`config.mk`:
```
export PLATFORM = asap7
export DESIGN_NAME = mips_mc_ctrl
export DESIGN_NICKNAME = d
export VERILOG_FILES = /design/src/rtl/mips_pkg.sv /design/src/rtl/mips_mc_decode.sv /design/src/rtl/mips_mc_ctrl.sv
export SDC_FILE = /design/constraint.sdc
export NUM_CORES = 1
export LEC_CHECK = 0
export CAP_MARGIN = 20
export CORE_MARGIN = 2.5
export CORE_UTILIZATION = 65
export CORNER = TC
export CTS_BUF_LIST = BUFx4_ASAP7_75t_R
export CTS_CLUSTER_DIAMETER = 15
export DETAILED_ROUTE_END_ITERATION = 8
export DONT_BUFFER_PORTS = 1
export HOLD_SLACK_MARGIN = 15.0
export PLACE_DENSITY = 0.84
export SYNTH_ARGS = -nofsm -noshare
export SYNTH_HDL_FRONTEND = slang
export SYNTH_HIERARCHICAL = 1
export SYNTH_MINIMUM_KEEP_SIZE = 0
export SYNTH_SLANG_ARGS = --single-unit
export TNS_END_PERCENT = 100
```
`constraint.sdc`:
```
# times in ps, capacitances in fF
create_clock -name clk -period 1000 [get_ports clk]
set_clock_uncertainty 5 [all_clocks]
set_input_delay 250 -clock clk [delete_from_list [all_inputs] [get_ports clk]]
set_output_delay 250 -clock clk [all_outputs]
set_load 5 [all_outputs]
```
`src/rtl/mips_pkg.sv`:
```
// mips_pkg: shared constants for the multi-cycle MIPS controller.
//   - opcode / funct field values of the supported instruction subset
//   - controller state enumeration
//   - datapath mux / ALU select encodings
package mips_pkg;

  localparam logic [5:0] OP_RTYPE = 6'h00;
  localparam logic [5:0] OP_J     = 6'h02;
  localparam logic [5:0] OP_JAL   = 6'h03;
  localparam logic [5:0] OP_BEQ   = 6'h04;
  localparam logic [5:0] OP_ORI   = 6'h0D;
  localparam logic [5:0] OP_LUI   = 6'h0F;
  localparam logic [5:0] OP_LW    = 6'h23;
  localparam logic [5:0] OP_SW    = 6'h2B;

  localparam logic [5:0] FN_SLL   = 6'h00;
  localparam logic [5:0] FN_JR    = 6'h08;
  localparam logic [5:0] FN_ADDU  = 6'h21;
  localparam logic [5:0] FN_SUBU  = 6'h23;

  typedef enum logic [3:0] {
    S_FETCH, S_DECODE, S_MEMADR, S_MEMRD, S_MEMWB, S_MEMWR,
    S_RTYPE_EX, S_ALU_WB, S_IMM_EX, S_IMM_WB, S_BEQ_EX,
    S_JUMP, S_JAL, S_JR, S_ILLEGAL, S_BUSERR
  } state_e;

  localparam logic [2:0] ALU_ADD    = 3'd0;
  localparam logic [2:0] ALU_SUB    = 3'd1;
  localparam logic [2:0] ALU_OR     = 3'd2;

  localparam logic [1:0] PC_ALU     = 2'd0;
  localparam logic [1:0] PC_ALUOUT  = 2'd1;
  localparam logic [1:0] PC_JUMP    = 2'd2;
  localparam logic [1:0] PC_RS      = 2'd3;

  localparam logic [1:0] RD_RT      = 2'd0;
  localparam logic [1:0] RD_RD      = 2'd1;
  localparam logic [1:0] RD_RA      = 2'd2;

  localparam logic [1:0] WB_ALUOUT  = 2'd0;
  localparam logic [1:0] WB_MDR     = 2'd1;
  localparam logic [1:0] WB_PC      = 2'd2;

  localparam logic [1:0] IMM_SIGN   = 2'd0;
  localparam logic [1:0] IMM_ZERO   = 2'd1;
  localparam logic [1:0] IMM_LUI    = 2'd2;

endpackage

```
`src/rtl/mips_mc_decode.sv`:
```
// mips_mc_decode: combinational opcode/funct decode.
//   opcode, funct : instruction fields from the IR
//   next_state    : state to dispatch to from DECODE (S_ILLEGAL if unknown)
//   alu_op        : ALU operation for R-type execute
//   imm_src       : immediate extension for ori/lui
//   mem_write     : memory-reference instruction is a store
//   illegal_op    : opcode/funct not in the supported subset
module mips_mc_decode
  import mips_pkg::*;
(
  input  logic [5:0] opcode,
  input  logic [5:0] funct,
  output state_e     next_state,
  output logic [2:0] alu_op,
  output logic [1:0] imm_src,
  output logic       mem_write,
  output logic       illegal_op
);

  always_comb begin
    next_state = S_ILLEGAL;
    alu_op     = ALU_ADD;
    imm_src    = IMM_SIGN;
    mem_write  = (opcode == OP_SW);
    case (opcode)
      OP_RTYPE: begin
        case (funct)
          // sll only ever appears as nop; it writes $0 so the ALU op is moot
          FN_SLL, FN_ADDU: next_state = S_RTYPE_EX;
          FN_SUBU: begin
            next_state = S_RTYPE_EX;
            alu_op     = ALU_SUB;
          end
          FN_JR:   next_state = S_JR;
          default: next_state = S_ILLEGAL;
        endcase
      end
      OP_LW, OP_SW: next_state = S_MEMADR;
      OP_ORI: begin
        next_state = S_IMM_EX;
        imm_src    = IMM_ZERO;
      end
      OP_LUI: begin
        next_state = S_IMM_EX;
        imm_src    = IMM_LUI;
      end
      OP_BEQ:  next_state = S_BEQ_EX;
      OP_J:    next_state = S_JUMP;
      OP_JAL:  next_state = S_JAL;
      default: next_state = S_ILLEGAL;
    endcase
    illegal_op = (next_state == S_ILLEGAL);
  end

endmodule

```
`src/rtl/mips_mc_ctrl.sv`:
```
// mips_mc_ctrl: multi-cycle MIPS control unit driving a shared-memory
// datapath and a variable-latency unified memory (req/ready handshake).
//   clk, reset (async, active low), instr (latched IR), zero (ALU flag),
//   mem_ready -> mem_req/mem_we/i_or_d, datapath strobes and mux selects,
//   sticky illegal / bus_err flags.
// Optional build macro MIPS_MC_CTRL_PERF_EN adds cyc_cnt / instr_cnt.
module mips_mc_ctrl
  import mips_pkg::*;
#(
  parameter int MEM_TIMEOUT = 16,
  parameter int TO_W        = 8
) (
  input  logic        clk,
  input  logic        reset,
  input  logic [31:0] instr,
  input  logic        zero,
  input  logic        mem_ready,
  output logic        mem_req,
  output logic        mem_we,
  output logic        i_or_d,
  output logic        ir_write,
  output logic        pc_write,
  output logic [1:0]  pc_src,
  output logic        reg_write,
  output logic [1:0]  reg_dst,
  output logic [1:0]  mem_to_reg,
  output logic        alu_src_a,
  output logic [1:0]  alu_src_b,
  output logic [1:0]  imm_src,
  output logic [2:0]  alu_op,
  output logic        illegal,
  output logic        bus_err
`ifdef MIPS_MC_CTRL_PERF_EN
  ,
  output logic [31:0] cyc_cnt,
  output logic [31:0] instr_cnt
`endif
);

  state_e          state_q, state_d;
  logic [TO_W-1:0] to_q, to_d;

  state_e     dec_state;
  logic [2:0] dec_alu_op;
  logic [1:0] dec_imm_src;
  logic       dec_mem_write;
  logic       dec_illegal_unused;
  logic       instr_unused;

  assign instr_unused = ^instr[25:6];

  mips_mc_decode u_dec (
    .opcode     (instr[31:26]),
    .funct      (instr[5:0]),
    .next_state (dec_state),
    .alu_op     (dec_alu_op),
    .imm_src    (dec_imm_src),
    .mem_write  (dec_mem_write),
    .illegal_op (dec_illegal_unused)
  );

  // Request states, independent of reset gating (counter is held in reset).
  logic in_req, wait_cyc, timeout;
  assign in_req   = (state_q == S_FETCH) || (state_q == S_MEMRD) || (state_q == S_MEMWR);
  assign wait_cyc = in_req && !mem_ready;
  // Trap on the wait cycle that would bring the count to MEM_TIMEOUT;
  // a ready in that same cycle still completes.
  assign timeout  = wait_cyc && (to_q == TO_W'(MEM_TIMEOUT - 1));

  always_comb begin
    state_d = state_q;
    case (state_q)
      S_FETCH:    state_d = mem_ready ? S_DECODE : (timeout ? S_BUSERR : S_FETCH);
      S_DECODE:   state_d = dec_state;
      S_MEMADR:   state_d = dec_mem_write ? S_MEMWR : S_MEMRD;
      S_MEMRD:    state_d = mem_ready ? S_MEMWB : (timeout ? S_BUSERR : S_MEMRD);
      S_MEMWR:    state_d = mem_ready ? S_FETCH : (timeout ? S_BUSERR : S_MEMWR);
      S_RTYPE_EX: state_d = S_ALU_WB;
      S_IMM_EX:   state_d = S_IMM_WB;
      S_MEMWB, S_ALU_WB, S_IMM_WB, S_BEQ_EX, S_JUMP, S_JAL, S_JR:
                  state_d = S_FETCH;
      default:    state_d = state_q;
    endcase
    if (state_d != state_q) to_d = '0;
    else if (wait_cyc)      to_d = to_q + 1'b1;
    else                    to_d = to_q;
  end

  always_ff @(posedge clk or negedge reset) begin
    if (!reset) begin
      state_q <= S_FETCH;
      to_q    <= '0;
    end else begin
      state_q <= state_d;
      to_q    <= to_d;
    end
  end

  // Outputs decode from the current state; gating with reset drops the
  // request immediately when reset asserts, even in FETCH.
  always_comb begin
    mem_req = 1'b0; mem_we = 1'b0; i_or_d = 1'b0; ir_write = 1'b0;
    pc_write = 1'b0; pc_src = PC_ALU; reg_write = 1'b0; reg_dst = RD_RT;
    mem_to_reg = WB_ALUOUT; alu_src_a = 1'b0; alu_src_b = 2'd0;
    imm_src = IMM_SIGN; alu_op = ALU_ADD; illegal = 1'b0; bus_err = 1'b0;
    if (reset) begin
      case (state_q)
        S_FETCH: begin
          mem_req   = 1'b1;
          alu_src_b = 2'd1;
          ir_write  = mem_ready;
          pc_write  = mem_ready;
        end
        S_DECODE:   alu_src_b = 2'd3;
        S_MEMADR: begin
          alu_src_a = 1'b1;
          alu_src_b = 2'd2;
        end
        S_MEMRD: begin
          mem_req = 1'b1;
          i_or_d  = 1'b1;
        end
        S_MEMWB: begin
          reg_write  = 1'b1;
          mem_to_reg = WB_MDR;
        end
        S_MEMWR: begin
          mem_req = 1'b1;
          mem_we  = 1'b1;
          i_or_d  = 1'b1;
        end
        S_RTYPE_EX: begin
          alu_src_a = 1'b1;
          alu_op    = dec_alu_op;
        end
        S_ALU_WB: begin
          reg_write = 1'b1;
          reg_dst   = RD_RD;
        end
        S_IMM_EX: begin
          alu_src_a = 1'b1;
          alu_src_b = 2'd2;
          imm_src   = dec_imm_src;
          alu_op    = ALU_OR;
        end
        S_IMM_WB:   reg_write = 1'b1;
        S_BEQ_EX: begin
          alu_src_a = 1'b1;
          alu_op    = ALU_SUB;
          pc_src    = PC_ALUOUT;
          pc_write  = zero;
        end
        S_JUMP: begin
          pc_write = 1'b1;
          pc_src   = PC_JUMP;
        end
        S_JAL: begin
          // PC already holds PC+4 from FETCH, so it is the link value
          pc_write   = 1'b1;
          pc_src     = PC_JUMP;
          reg_write  = 1'b1;
          reg_dst    = RD_RA;
          mem_to_reg = WB_PC;
        end
        S_JR: begin
          pc_write = 1'b1;
          pc_src   = PC_RS;
        end
        S_ILLEGAL:  illegal = 1'b1;
        S_BUSERR:   bus_err = 1'b1;
        default: ;
      endcase
    end
  end

`ifdef MIPS_MC_CTRL_PERF_EN
  logic [31:0] cyc_q, cyc_d, icnt_q, icnt_d;

  always_comb begin
    cyc_d  = cyc_q;
    icnt_d = icnt_q;
    if (state_q != S_ILLEGAL && state_q != S_BUSERR) cyc_d = cyc_q + 32'd1;
    if (state_d == S_FETCH && state_q != S_FETCH)    icnt_d = icnt_q + 32'd1;
  end

  always_ff @(posedge clk or negedge reset) begin
    if (!reset) begin
      cyc_q  <= '0;
      icnt_q <= '0;
    end else begin
      cyc_q  <= cyc_d;
      icnt_q <= icnt_d;
    end
  end

  assign cyc_cnt   = cyc_q;
  assign instr_cnt = icnt_q;
`endif

endmodule

```
Word-level counts from Yosys, hierarchy flattened
Cells that the tools add are included.

word-level totals
  output and inout bits = 22
  word-level logic and storage cells = 95
  register bits after elaboration = 12
  input bits = 36

cells by class
  multiplexer cells = 45
  reduce and logical (&&, ||, !) cells = 20
  eq/ne operators = 27
  add/subtract/negate cells = 1

operators by type and width
  kind                                                                    number
  4-bit equality test (second input constant)                             8
  4-bit one-hot mux with 8 select lines                                   1
  6-bit equality test (second input constant)                             4
  4-bit two-way mux                                                       6
  4-bit one-hot mux with 6 select lines                                   1
  6-bit by 4-bit equality test with 1-bit output (second input constant)  3
  1-bit two-way mux                                                       18
  4-bit by 3-bit equality test with 1-bit output (second input constant)  4
  8-bit two-way mux                                                       2
  6-bit by 2-bit equality test with 1-bit output (second input constant)  2
  6-bit logical NOT                                                       2
  2-bit two-way mux                                                       6
  2-bit one-hot mux with 2 select lines                                   3
  2-bit one-hot mux with 3 select lines                                   2
  2-bit OR reduction                                                      5
  3-bit two-way mux                                                       3
  3-bit one-hot mux with 3 select lines                                   1
  3-bit OR reduction                                                      3
  8-bit by 1-bit adder with 8-bit output (second input constant)          1
  4-bit by 2-bit equality test with 1-bit output (second input constant)  2
  8-bit by 4-bit equality test with 1-bit output (second input constant)  1
  4-bit one-hot mux with 2 select lines                                   1
  4-bit OR reduction                                                      2
  7-bit OR reduction                                                      1
  9 further kinds                                                         11

Logic depth before layout (Yosys ltp)
Gate-level depths: netlist of the first run.

  depth after elaboration = 10
  mapped depth = 11
  gate-level depth less buffers = 10

Hierarchy
Netlist of the first run, hierarchy kept.

by module, submodules not included
  module          times used  area an instance (sq um)  cells each  seq. area each (sq um)
  mips_mc_ctrl    1           18.108                    153         4.549
  mips_mc_decode  1           4.155                     44          0.000

Least setup slack after synthesis of the first run
Ideal clock, no wire load.

  kind = input -> output
  start point = input instr[31]
  end point = output alu_op[0]
  data required time = 745.0 ps
  setup slack = 283.9 ps
  arrival time = 461.1 ps
  buffers on the path = 1
  cell stages on the path = 7
  cell sequence = BUFx6f OR3x1 OR4x1 NOR2x1 AND4x1 AO21x1 AND4x1

on the way
  word-level cells in the longest chain between the ends = 4

ends and longest elaborated chain
  what                                   RTL line              source
  from (decl)                            mips_mc_ctrl.sv:15    input logic [31:0] instr,
  6-bit logical NOT                      mips_mc_decode.sv:25  case (opcode)
  3-bit two-way mux                      mips_mc_decode.sv:25
  via dec_alu_op[0]                      mips_mc_ctrl.sv:44    logic [2:0] dec_alu_op;
  3-bit one-hot mux with 3 select lines  mips_mc_ctrl.sv:107   case (state_q)
  3-bit two-way mux                      mips_mc_ctrl.sv:106   if (reset) begin
  to (decl)                              mips_mc_ctrl.sv:30    output logic [2:0] alu_op,

The timed path passes the listed nets, and every way through them passes these cells.

Worst setup path after layout of the first run
  start point = input instr[30]
  end point = output alu_op[0]

The elaborated chain is that of the path after synthesis.

==> results.sh, run 1 <==
export IMPL_worstPathCellList="OR3x1 > OR4x1 > NOR2x1 > AND4x1 > AO21x1 > AND4x1"
export IMPL_grt_util_m4_pct=3.69
export IMPL_clk_latency_ps=49
export IMPL_cts_repair_resized=0
export IMPL_ys_warn_count=33
export IMPL_place_detailed_hpwl_um=387
export IMPL_avgViaCountPerCell=7.77
export IMPL_powerDensity_nw_per_um2=966
export IMPL_finalCritPeriodShare_pct=70.8
export IMPL_postCtsSetupRepairBufs=0
export IMPL_critPathMostFrequentCell="AND4x1"
export IMPL_gr_total_overflow=0
export IMPL_m2_usage_pct=10.6
export IMPL_drc=0
export IMPL_period_needed_ps=708
export IMPL_layout_commonest_cell="AND3x1"
export IMPL_io_pins=58
export IMPL_worst_slew_pin_slew_ps=155
export IMPL_drt_wl_total_um=494
export IMPL_min_delay_start="to_q[3]"
export IMPL_crit_required_ps=745
export IMPL_syn_to_final_growth_pct=2.83
export IMPL_gp_congestion=0.507
export IMPL_die_y_um=10.8
export IMPL_cp_end_kind="output port"
export IMPL_syn_inst=196
export IMPL_die_width_um=10.8
export IMPL_final_cell_mix="21 x AND3x1, 19 x NAND2x1, 16 x INVx1, 16 x AO21x1, 13 x AND2x2"
export IMPL_hold_class="flip-flop to flip-flop"
export IMPL_slew_viol_final=0
export IMPL_path_buf_inv=0
export IMPL_antenna_cells=0
export IMPL_routedWlPerCell_um=2.08
export IMPL_postPlaceCellArea_um2=22.4
export IMPL_cts_htree_levels=1
export IMPL_r2r_start="state_q[0]"
export IMPL_die_area_um2=117
export IMPL_track_usage_pct=4.82
export IMPL_critPathMaxFanout=5
export IMPL_fmax_mhz=1410
export IMPL_cts_sinks=12
export IMPL_r2r_slack_ps=569
export IMPL_cts_made_buffers=3
export IMPL_use_m3_pct=8.37
export IMPL_peakVddDrop_mv=1.27
export IMPL_cts_hold_buffers=0
export IMPL_dr_pass1_iters=2
export IMPL_critPathTopFamily="simple AND/OR/NAND/NOR gates"
export IMPL_cts_tree="built"
export IMPL_rsz0062_at_grt="no"
export IMPL_setup_tns_ps=0
export IMPL_num_vias=1841
export IMPL_fin_nets=234
export IMPL_crit_start="instr[30]"
export IMPL_cp_slowest_stage_delay_ps=52
export IMPL_grt_max_degree=27
export IMPL_drive_gt1_share_pct=23.4
export IMPL_synth_area_um2=22.1
export IMPL_grt_pass1_wl_um=776
export IMPL_drt_iter0_drc=59
export IMPL_stdcell_area_um2=22.8
export IMPL_first_global_vias=1594
export IMPL_syn_avg_cell_area_um2=0.113
export IMPL_slew_headroom_pct=51.7
export IMPL_start_util_pct=71.0
export IMPL_p_leak_nw=19.6
export IMPL_hold_viol=0
export IMPL_io_buffer_count=0
export IMPL_start_kind="primary input"
export IMPL_crit_arrival_ps=453
export IMPL_num_rows=20
export IMPL_maxCapViolations=0
export IMPL_cts_max_path_buffers=2
export IMPL_critPathKind="primary input to output port"
export IMPL_grt_busiest_layer="M2"
export IMPL_core_area_um2=31.2
export IMPL_path_clk_slew_ps=17
export IMPL_status="finished, final reports clean"
export IMPL_ant_nets=0
export IMPL_cts_root_buf="BUFx4"
export IMPL_slowest_stage="AND4x1"
export IMPL_setup_viol=0
==> registers in the layout (all words and copies together), names as in the netlist <==
name / count
to_q: 8
state_q: 4
==> per-stage QoR <==
step           std cells  util, %  worst slack [ps]  power (W)  hold slack (ps)
6_report             237     73.0               292  0.0000220             73.7
5_1_grt              237     73.0               288  0.0000228             76.4
4_1_cts              237     73.0               292  0.0000221             73.6
3_5_place_dp         233     71.8               292  0.0000119             73.6
3_3_place_gp         233     71.8               294  0.0000118             72.9
2_1_floorplan        208        -               284  0.0000125             71.0
==> worst paths after layout <==
check / to / cells after the start
max: alu_op[0] / 6
min: to_q[3] / 2
max in group asynchronous: to_q[0] / 0
min reg2reg: to_q[3] / 2
min in group asynchronous: to_q[3] / 0
max reg2reg: to_q[5] / 6
==> where the power goes <==
| part | switching (W) | leakage (nW) | internal (W) | total, W |
|---|---|---|---|---|
| Clock | 0.00000468 | 0.409 | 0.00000563 | 0.0000103 |
| Combinational | 0.00000151 | 17.2 | 0.00000103 | 0.00000256 |
| Sequential | 0 | 1.95 | 0.00000912 | 0.00000912 |
==> worst reg2reg max path, stage delays in order (launching register included) <==
cell and delay (ps):
DFFASRHQNx1 107, INVx1 83, OA211x2 66, OA21x2 25, AO21x2 29, AOI221x1 44, AND5x1 54
==> routing by layer <==
metal | routed length [um] | up-vias | part of all wire, %
M6 | 0 | 0 | 0
M2 | 169 | 956 | 34
M4 | 90 | 20 | 18
M7 | 0 | - | 0
M1 | - | 711 | -
M3 | 218 | 154 | 44
M5 | 16 | 0 | 3.2
==> layout make-up <==
cell class,count,area [um2]
fill,191,8.43
sequential,12,4.55
inverter,16,0.700
clock inverter,1,0.0583
clock buffer,3,0.306
tap,40,1.17
tie,14,0.612
multi-input combinational,151,15.4
No activity file was read; power rests on OpenSTA's default activity.
==> run 2, diff against run 1 <==
ABC_AREA = 1   (was default)
CORE_UTILIZATION = 59   (was 65)
PLACE_DENSITY = 0.8   (was 0.84)
clock period = 600 ps   (was 1000 ps; I/O delays follow)
==> run 2 against run 1 <==
Net effect: first-iteration DRC count decreased by 44%; sequential share of layout area decreased by 3.5 points; largest power group is now registers; power increased by 98%; die area increased by 17%; register-to-register slack got worse by 350 ps; final cell count increased by 16%; area after synthesis increased by 20%; synthesized cell count increased by 12%; combinational power increased to 2.6 times the previous value.
==> results.sh, run 2 <==
export IMPL_status="finished, final reports clean"
export IMPL_fin_nets=263
export IMPL_slew_viol_final=0
export IMPL_cts_root_buf="BUFx4"
export IMPL_slowest_stage="DFFASRHQNx1"
export IMPL_num_vias=1711
export IMPL_setup_ws_ps=96.6
export IMPL_ff2ff_path_depth=8
export IMPL_biggestRegsByFlops="to_q: 8 flops, state_q: 4 flops"
export IMPL_die_area_um2=137
export IMPL_core_area_um2=43.0
export IMPL_start_util_pct=61.6
export IMPL_drive_gt1_share_pct=24.8
export IMPL_maxCapViolations=0
export IMPL_worstPathCellList="NAND2x1 > NOR2x2 > NAND2x1 > NOR2x1 > OR3x1"
export IMPL_syn_inst=219
export IMPL_critPathTopFamily="simple AND/OR/NAND/NOR gates"
export IMPL_avgViaCountPerCell=6.24
export IMPL_cp_end_kind="output port"
export IMPL_cts_sinks=12
export IMPL_gp_congestion=0.525
export IMPL_synth_area_um2=26.5
export IMPL_cts_htree_levels=1
export IMPL_dr_pass1_iters=3
export IMPL_setup_tns_ps=0
export IMPL_die_y_um=11.7
export IMPL_syn_avg_cell_area_um2=0.121
export IMPL_start_kind="flip-flop"
export IMPL_r2r_start="state_q[2]"
export IMPL_slew_headroom_pct=66.8
export IMPL_crit_start="state_q[0]"
export IMPL_fmax_mhz=1990
export IMPL_cts_hold_buffers=0
export IMPL_syn_to_final_growth_pct=4.29
export IMPL_path_clk_slew_ps=17
export IMPL_peakVddDrop_mv=0.537
export IMPL_rsz0062_at_grt="no"
export IMPL_drc=0
export IMPL_critPathMaxFanout=8
export IMPL_hold_viol=0
export IMPL_final_cell_mix="31 x NOR2x1, 28 x NAND2x1, 21 x INVx1"
export IMPL_grt_pass1_wl_um=786
export IMPL_worst_r2r_endpoint="to_q[5]"
export IMPL_worst_slew_pin_slew_ps=106
export IMPL_drt_iter0_drc=33
export IMPL_antenna_cells=0
export IMPL_clk_latency_ps=49
export IMPL_crit_arrival_ps=348
export IMPL_first_global_vias=1641
export IMPL_r2r_slack_ps=219
export IMPL_num_rows=24
export IMPL_critPathKind="flip-flop to output port"
export IMPL_cts_repair_resized=0
export IMPL_p_leak_nw=23.6
export IMPL_drt_wl_total_um=481
export IMPL_crit_required_ps=445
export IMPL_grt_max_degree=25
export IMPL_largest_register="to_q"
export IMPL_path_buf_inv=0
export IMPL_ant_nets=0
export IMPL_die_width_um=11.7
export IMPL_hold_class="primary input to asynchronous set/reset pin"
export IMPL_track_usage_pct=4.36
export IMPL_io_pins=58
export IMPL_setup_viol=0
export IMPL_postCtsSetupRepairBufs=0
export IMPL_cts_made_buffers=3
export IMPL_cp_slowest_stage_delay_ps=99
export IMPL_place_ws_ps=150
export IMPL_cts_max_path_buffers=2
export IMPL_io_buffer_count=0
export IMPL_layout_commonest_cell="NOR2x1"
export IMPL_routedWlPerCell_um=1.76
export IMPL_largest_register_ff_count=8
export IMPL_cts_tree="built"
export IMPL_critPathMostFrequentCell="NAND2x1"
export IMPL_finalCritPeriodShare_pct=83.9
export IMPL_place_detailed_hpwl_um=418
export IMPL_fillers=235
export IMPL_powerDensity_nw_per_um2=1570
export IMPL_gr_total_overflow=0
export IMPL_period_needed_ps=503
export IMPL_ys_warn_count=33
[run 2: cell count changes in the layout (fill, tap and decap cells not counted), moves of 6 or more]
cell     change
AND3x1      -11
AND5x1       -9
AO21x1      -10
NAND2x1      +9
NAND3x1      +9
NOR2x1      +28
NOR2x2       +9
NOR3x1      +13
OAI21x1      +6
OR3x1        -8
OR4x1        -9
[run 2: where the power goes]
group | internal, W | switching (W) | leakage [nW] | total, W
registers | 0.0000189 | 0.000000126 | 2.33 | 0.0000190
logic | 0.00000235 | 0.00000418 | 20.8 | 0.00000655
clock network | 0.00000941 | 0.00000846 | 0.409 | 0.0000179
total | 0.0000307 | 0.0000128 | 23.6 | 0.0000435
[run 2: worst max-delay path by stage]
stage | endpoint | slack (ps) | cells past startpoint
finish | pc_write | 97 | 5
global route | pc_write | 87 | 5
CTS | pc_write | 94 | 5
detailed placement | pc_write | 150 | 3
global placement | pc_write | 150 | 5
floorplan | pc_write | 163 | 4
[run 2: per-layer routing]
layer | up-vias | global-route usage (%) | wire, um
M1 | 697 | - | -
M2 | 902 | 8.91 | 161
M3 | 87 | 9.03 | 241
M4 | 25 | 1.81 | 55
M5 | 0 | 1.28 | 21
M6 | 0 | 0 | 0
M7 | - | 0 | 0
[run 2: final cells by class]
type                            instances  area, um2  share of cell area (%)
Multi-Input combinational cell        168       19.2                    69.7
Sequential cell                        12       4.55                    16.5
Tap cell                               48       1.40                    5.07
Inverter                               27       1.37                    4.96
Tie cell                               14      0.612                    2.22
Clock buffer                            3      0.306                    1.11
Timing Repair Buffer                    1     0.0875                   0.317
Clock inverter                          1     0.0583                   0.211
[run 2: stage by stage]
stage / hold slack [ps] / cell area, um2 / cells / power (W) / utilization [%]
floorplan: 71.7 / 27.0 / 231 / 0.0000266 / -
global placement: 75.9 / 27.3 / 270 / 0.0000260 / 63.3
detailed placement: 76.8 / 27.3 / 270 / 0.0000261 / 63.3
CTS: 69.7 / 27.6 / 274 / 0.0000436 / 64.2
global route: 68.7 / 27.6 / 274 / 0.0000446 / 64.2
finish: 70.2 / 27.6 / 274 / 0.0000435 / 64.2
==> run 3, diff against run 2 <==
clock period = 460 ps   (was 600 ps; I/O delays follow)
==> run 3 against run 2 <==
Net effect: combinational power rose by 30%; hold slack got worse by 35 ps; flip-flop and latch count did not move; die area did not move; clock-buffer cell count did not move; critical path type unchanged; critical endpoint unchanged.
==> results.sh, run 3 (synthesis gave the netlist of run 2 again) <==
export IMPL_status="finished, final reports clean"
export IMPL_dp_cells=273
export IMPL_die_area_um2=137
export IMPL_num_rows=24
export IMPL_grt_max_degree=25
export IMPL_layout_commonest_cell="NOR2x1"
export IMPL_rsz0062_at_grt="no"
export IMPL_postPlaceCellArea_um2=27.5
export IMPL_wl_m2_um=169
export IMPL_grt_busiest_layer="M2"
export IMPL_cts_htree_levels=1
export IMPL_final_cell_mix="31 x NOR2x1, 28 x NAND2x1, 21 x INVx1"
export IMPL_fin_cells=279
export IMPL_avgViaCountPerCell=6.17
export IMPL_ant_nets=0
export IMPL_first_global_vias=1617
export IMPL_routedWlPerCell_um=1.70
export IMPL_r2r_slack_ps=83
export IMPL_cts_sinks=12
export IMPL_wl_m4_um=51
export IMPL_drive_gt1_share_pct=26.4
export IMPL_gr_total_overflow=0
export IMPL_track_usage_pct=4.21
export IMPL_setup_tns_ps=0
export IMPL_gp_congestion=0.534
export IMPL_start_util_pct=61.6
export IMPL_p_total_w=0.0000562
export IMPL_maxCapViolations=0
export IMPL_slew_headroom_pct=66.2
export IMPL_syn_to_final_growth_pct=6.16
export IMPL_drt_iter0_drc=55
export IMPL_slew_viol_final=0
export IMPL_cts_max_path_buffers=2
export IMPL_drc=0
export IMPL_powerDensity_nw_per_um2=2000
export IMPL_place_detailed_hpwl_um=405
export IMPL_die_width_um=11.7
export IMPL_fillers=248
export IMPL_worst_slew_pin_slew_ps=108
export IMPL_critPathKind="flip-flop to output port"
export IMPL_path_clk_slew_ps=17
export IMPL_cts_made_buffers=3
export IMPL_largest_register_ff_count=8
export IMPL_core_area_um2=43.0
export IMPL_antenna_cells=0
export IMPL_largest_register="to_q"
export IMPL_dr_pass1_iters=2
export IMPL_p_leak_nw=24.8
export IMPL_critPathMaxFanout=7
export IMPL_die_y_um=11.7
export IMPL_grt_util_m4_pct=1.55
export IMPL_crit_arrival_ps=325
export IMPL_cp_end_kind="output port"
export IMPL_cts_hold_buffers=0
export IMPL_io_buffer_count=0
export IMPL_drt_wl_total_um=473
export IMPL_fmax_mhz=2250
export IMPL_hold_class="primary input to asynchronous set/reset pin"
export IMPL_cts_repair_resized=0
export IMPL_cts_root_buf="BUFx4"
export IMPL_period_needed_ps=445
export IMPL_crit_required_ps=340
export IMPL_peakVddDrop_mv=0.765
export IMPL_m2_usage_pct=8.98
export IMPL_use_m3_pct=8.41
export IMPL_num_vias=1721
export IMPL_cts_tree="built"
export IMPL_stdcell_area_um2=28.1
export IMPL_grt_pass1_wl_um=762
export IMPL_m3WireLength_um=230
export IMPL_finalCritPeriodShare_pct=96.7
export IMPL_hold_viol=0
export IMPL_fin_nets=268
export IMPL_io_pins=58
export IMPL_postCtsSetupRepairBufs=0
export IMPL_setup_viol=0
export IMPL_start_kind="flip-flop"
export IMPL_clk_latency_ps=48
export IMPL_biggestRegsByFlops="to_q: 8 flops, state_q: 4 flops"
## run 3: final cells by class
type	count	area [um2]	share of cell area (%)
clock buffer	3	0.306	1.09
timing repair buffer	6	0.583	2.07
clock inverter	1	0.0583	0.207
tap	48	1.40	4.98
multi-input combinational	168	19.2	68.4
sequential	12	4.55	16.2
tie	14	0.612	2.18
inverter	27	1.37	4.87
## run 3: metrics by stage
step	setup slack [ps]	utilization (%)	hold slack (ps)
after global placement	58.8	64.0	75.8
final	15.0	65.3	35.6
after CTS	5.78	64.8	35.6
after detailed placement	61.5	64.0	76.1
after floorplan	90.5	-	71.7
after global routing	7.13	65.3	34.7
## run 3: final timing paths
path	start	to	depth (start not counted)
hold reg to reg	to_q[2]	to_q[2]	2
hold / removal	reset	to_q[2]	0
setup reg to reg	state_q[1]	to_q[1]	8
setup / recovery	state_q[1]	pc_write	5
min in group clk	to_q[2]	to_q[2]	2
max in group asynchronous	reset	state_q[1]	0
## run 3: power by group
part           switching, W  internal (W)  leakage [nW]   total [W]
Clock             0.0000106     0.0000123         0.409   0.0000229
Sequential      0.000000158     0.0000247          2.33   0.0000248
Combinational    0.00000543    0.00000307          22.0  0.00000852
Total             0.0000162     0.0000400          24.8   0.0000562
## run 3: per-layer routing
| layer | vias up | share of wire (%) |
|---|---|---|
| M1 | 707 | - |
| M2 | 903 | 36 |
| M3 | 87 | 49 |
| M4 | 24 | 11 |
| M5 | 0 | 4.7 |
| M6 | 0 | 0 |
| M7 | - | 0 |
## run 3: critical path, cell delays in order, from the launching register on
cell	delay [ps]
DFFASRHQNx1	98
NAND2x1	50
NOR2x2	32
NAND2x1	26
NOR2x1	17
OR3x1	51
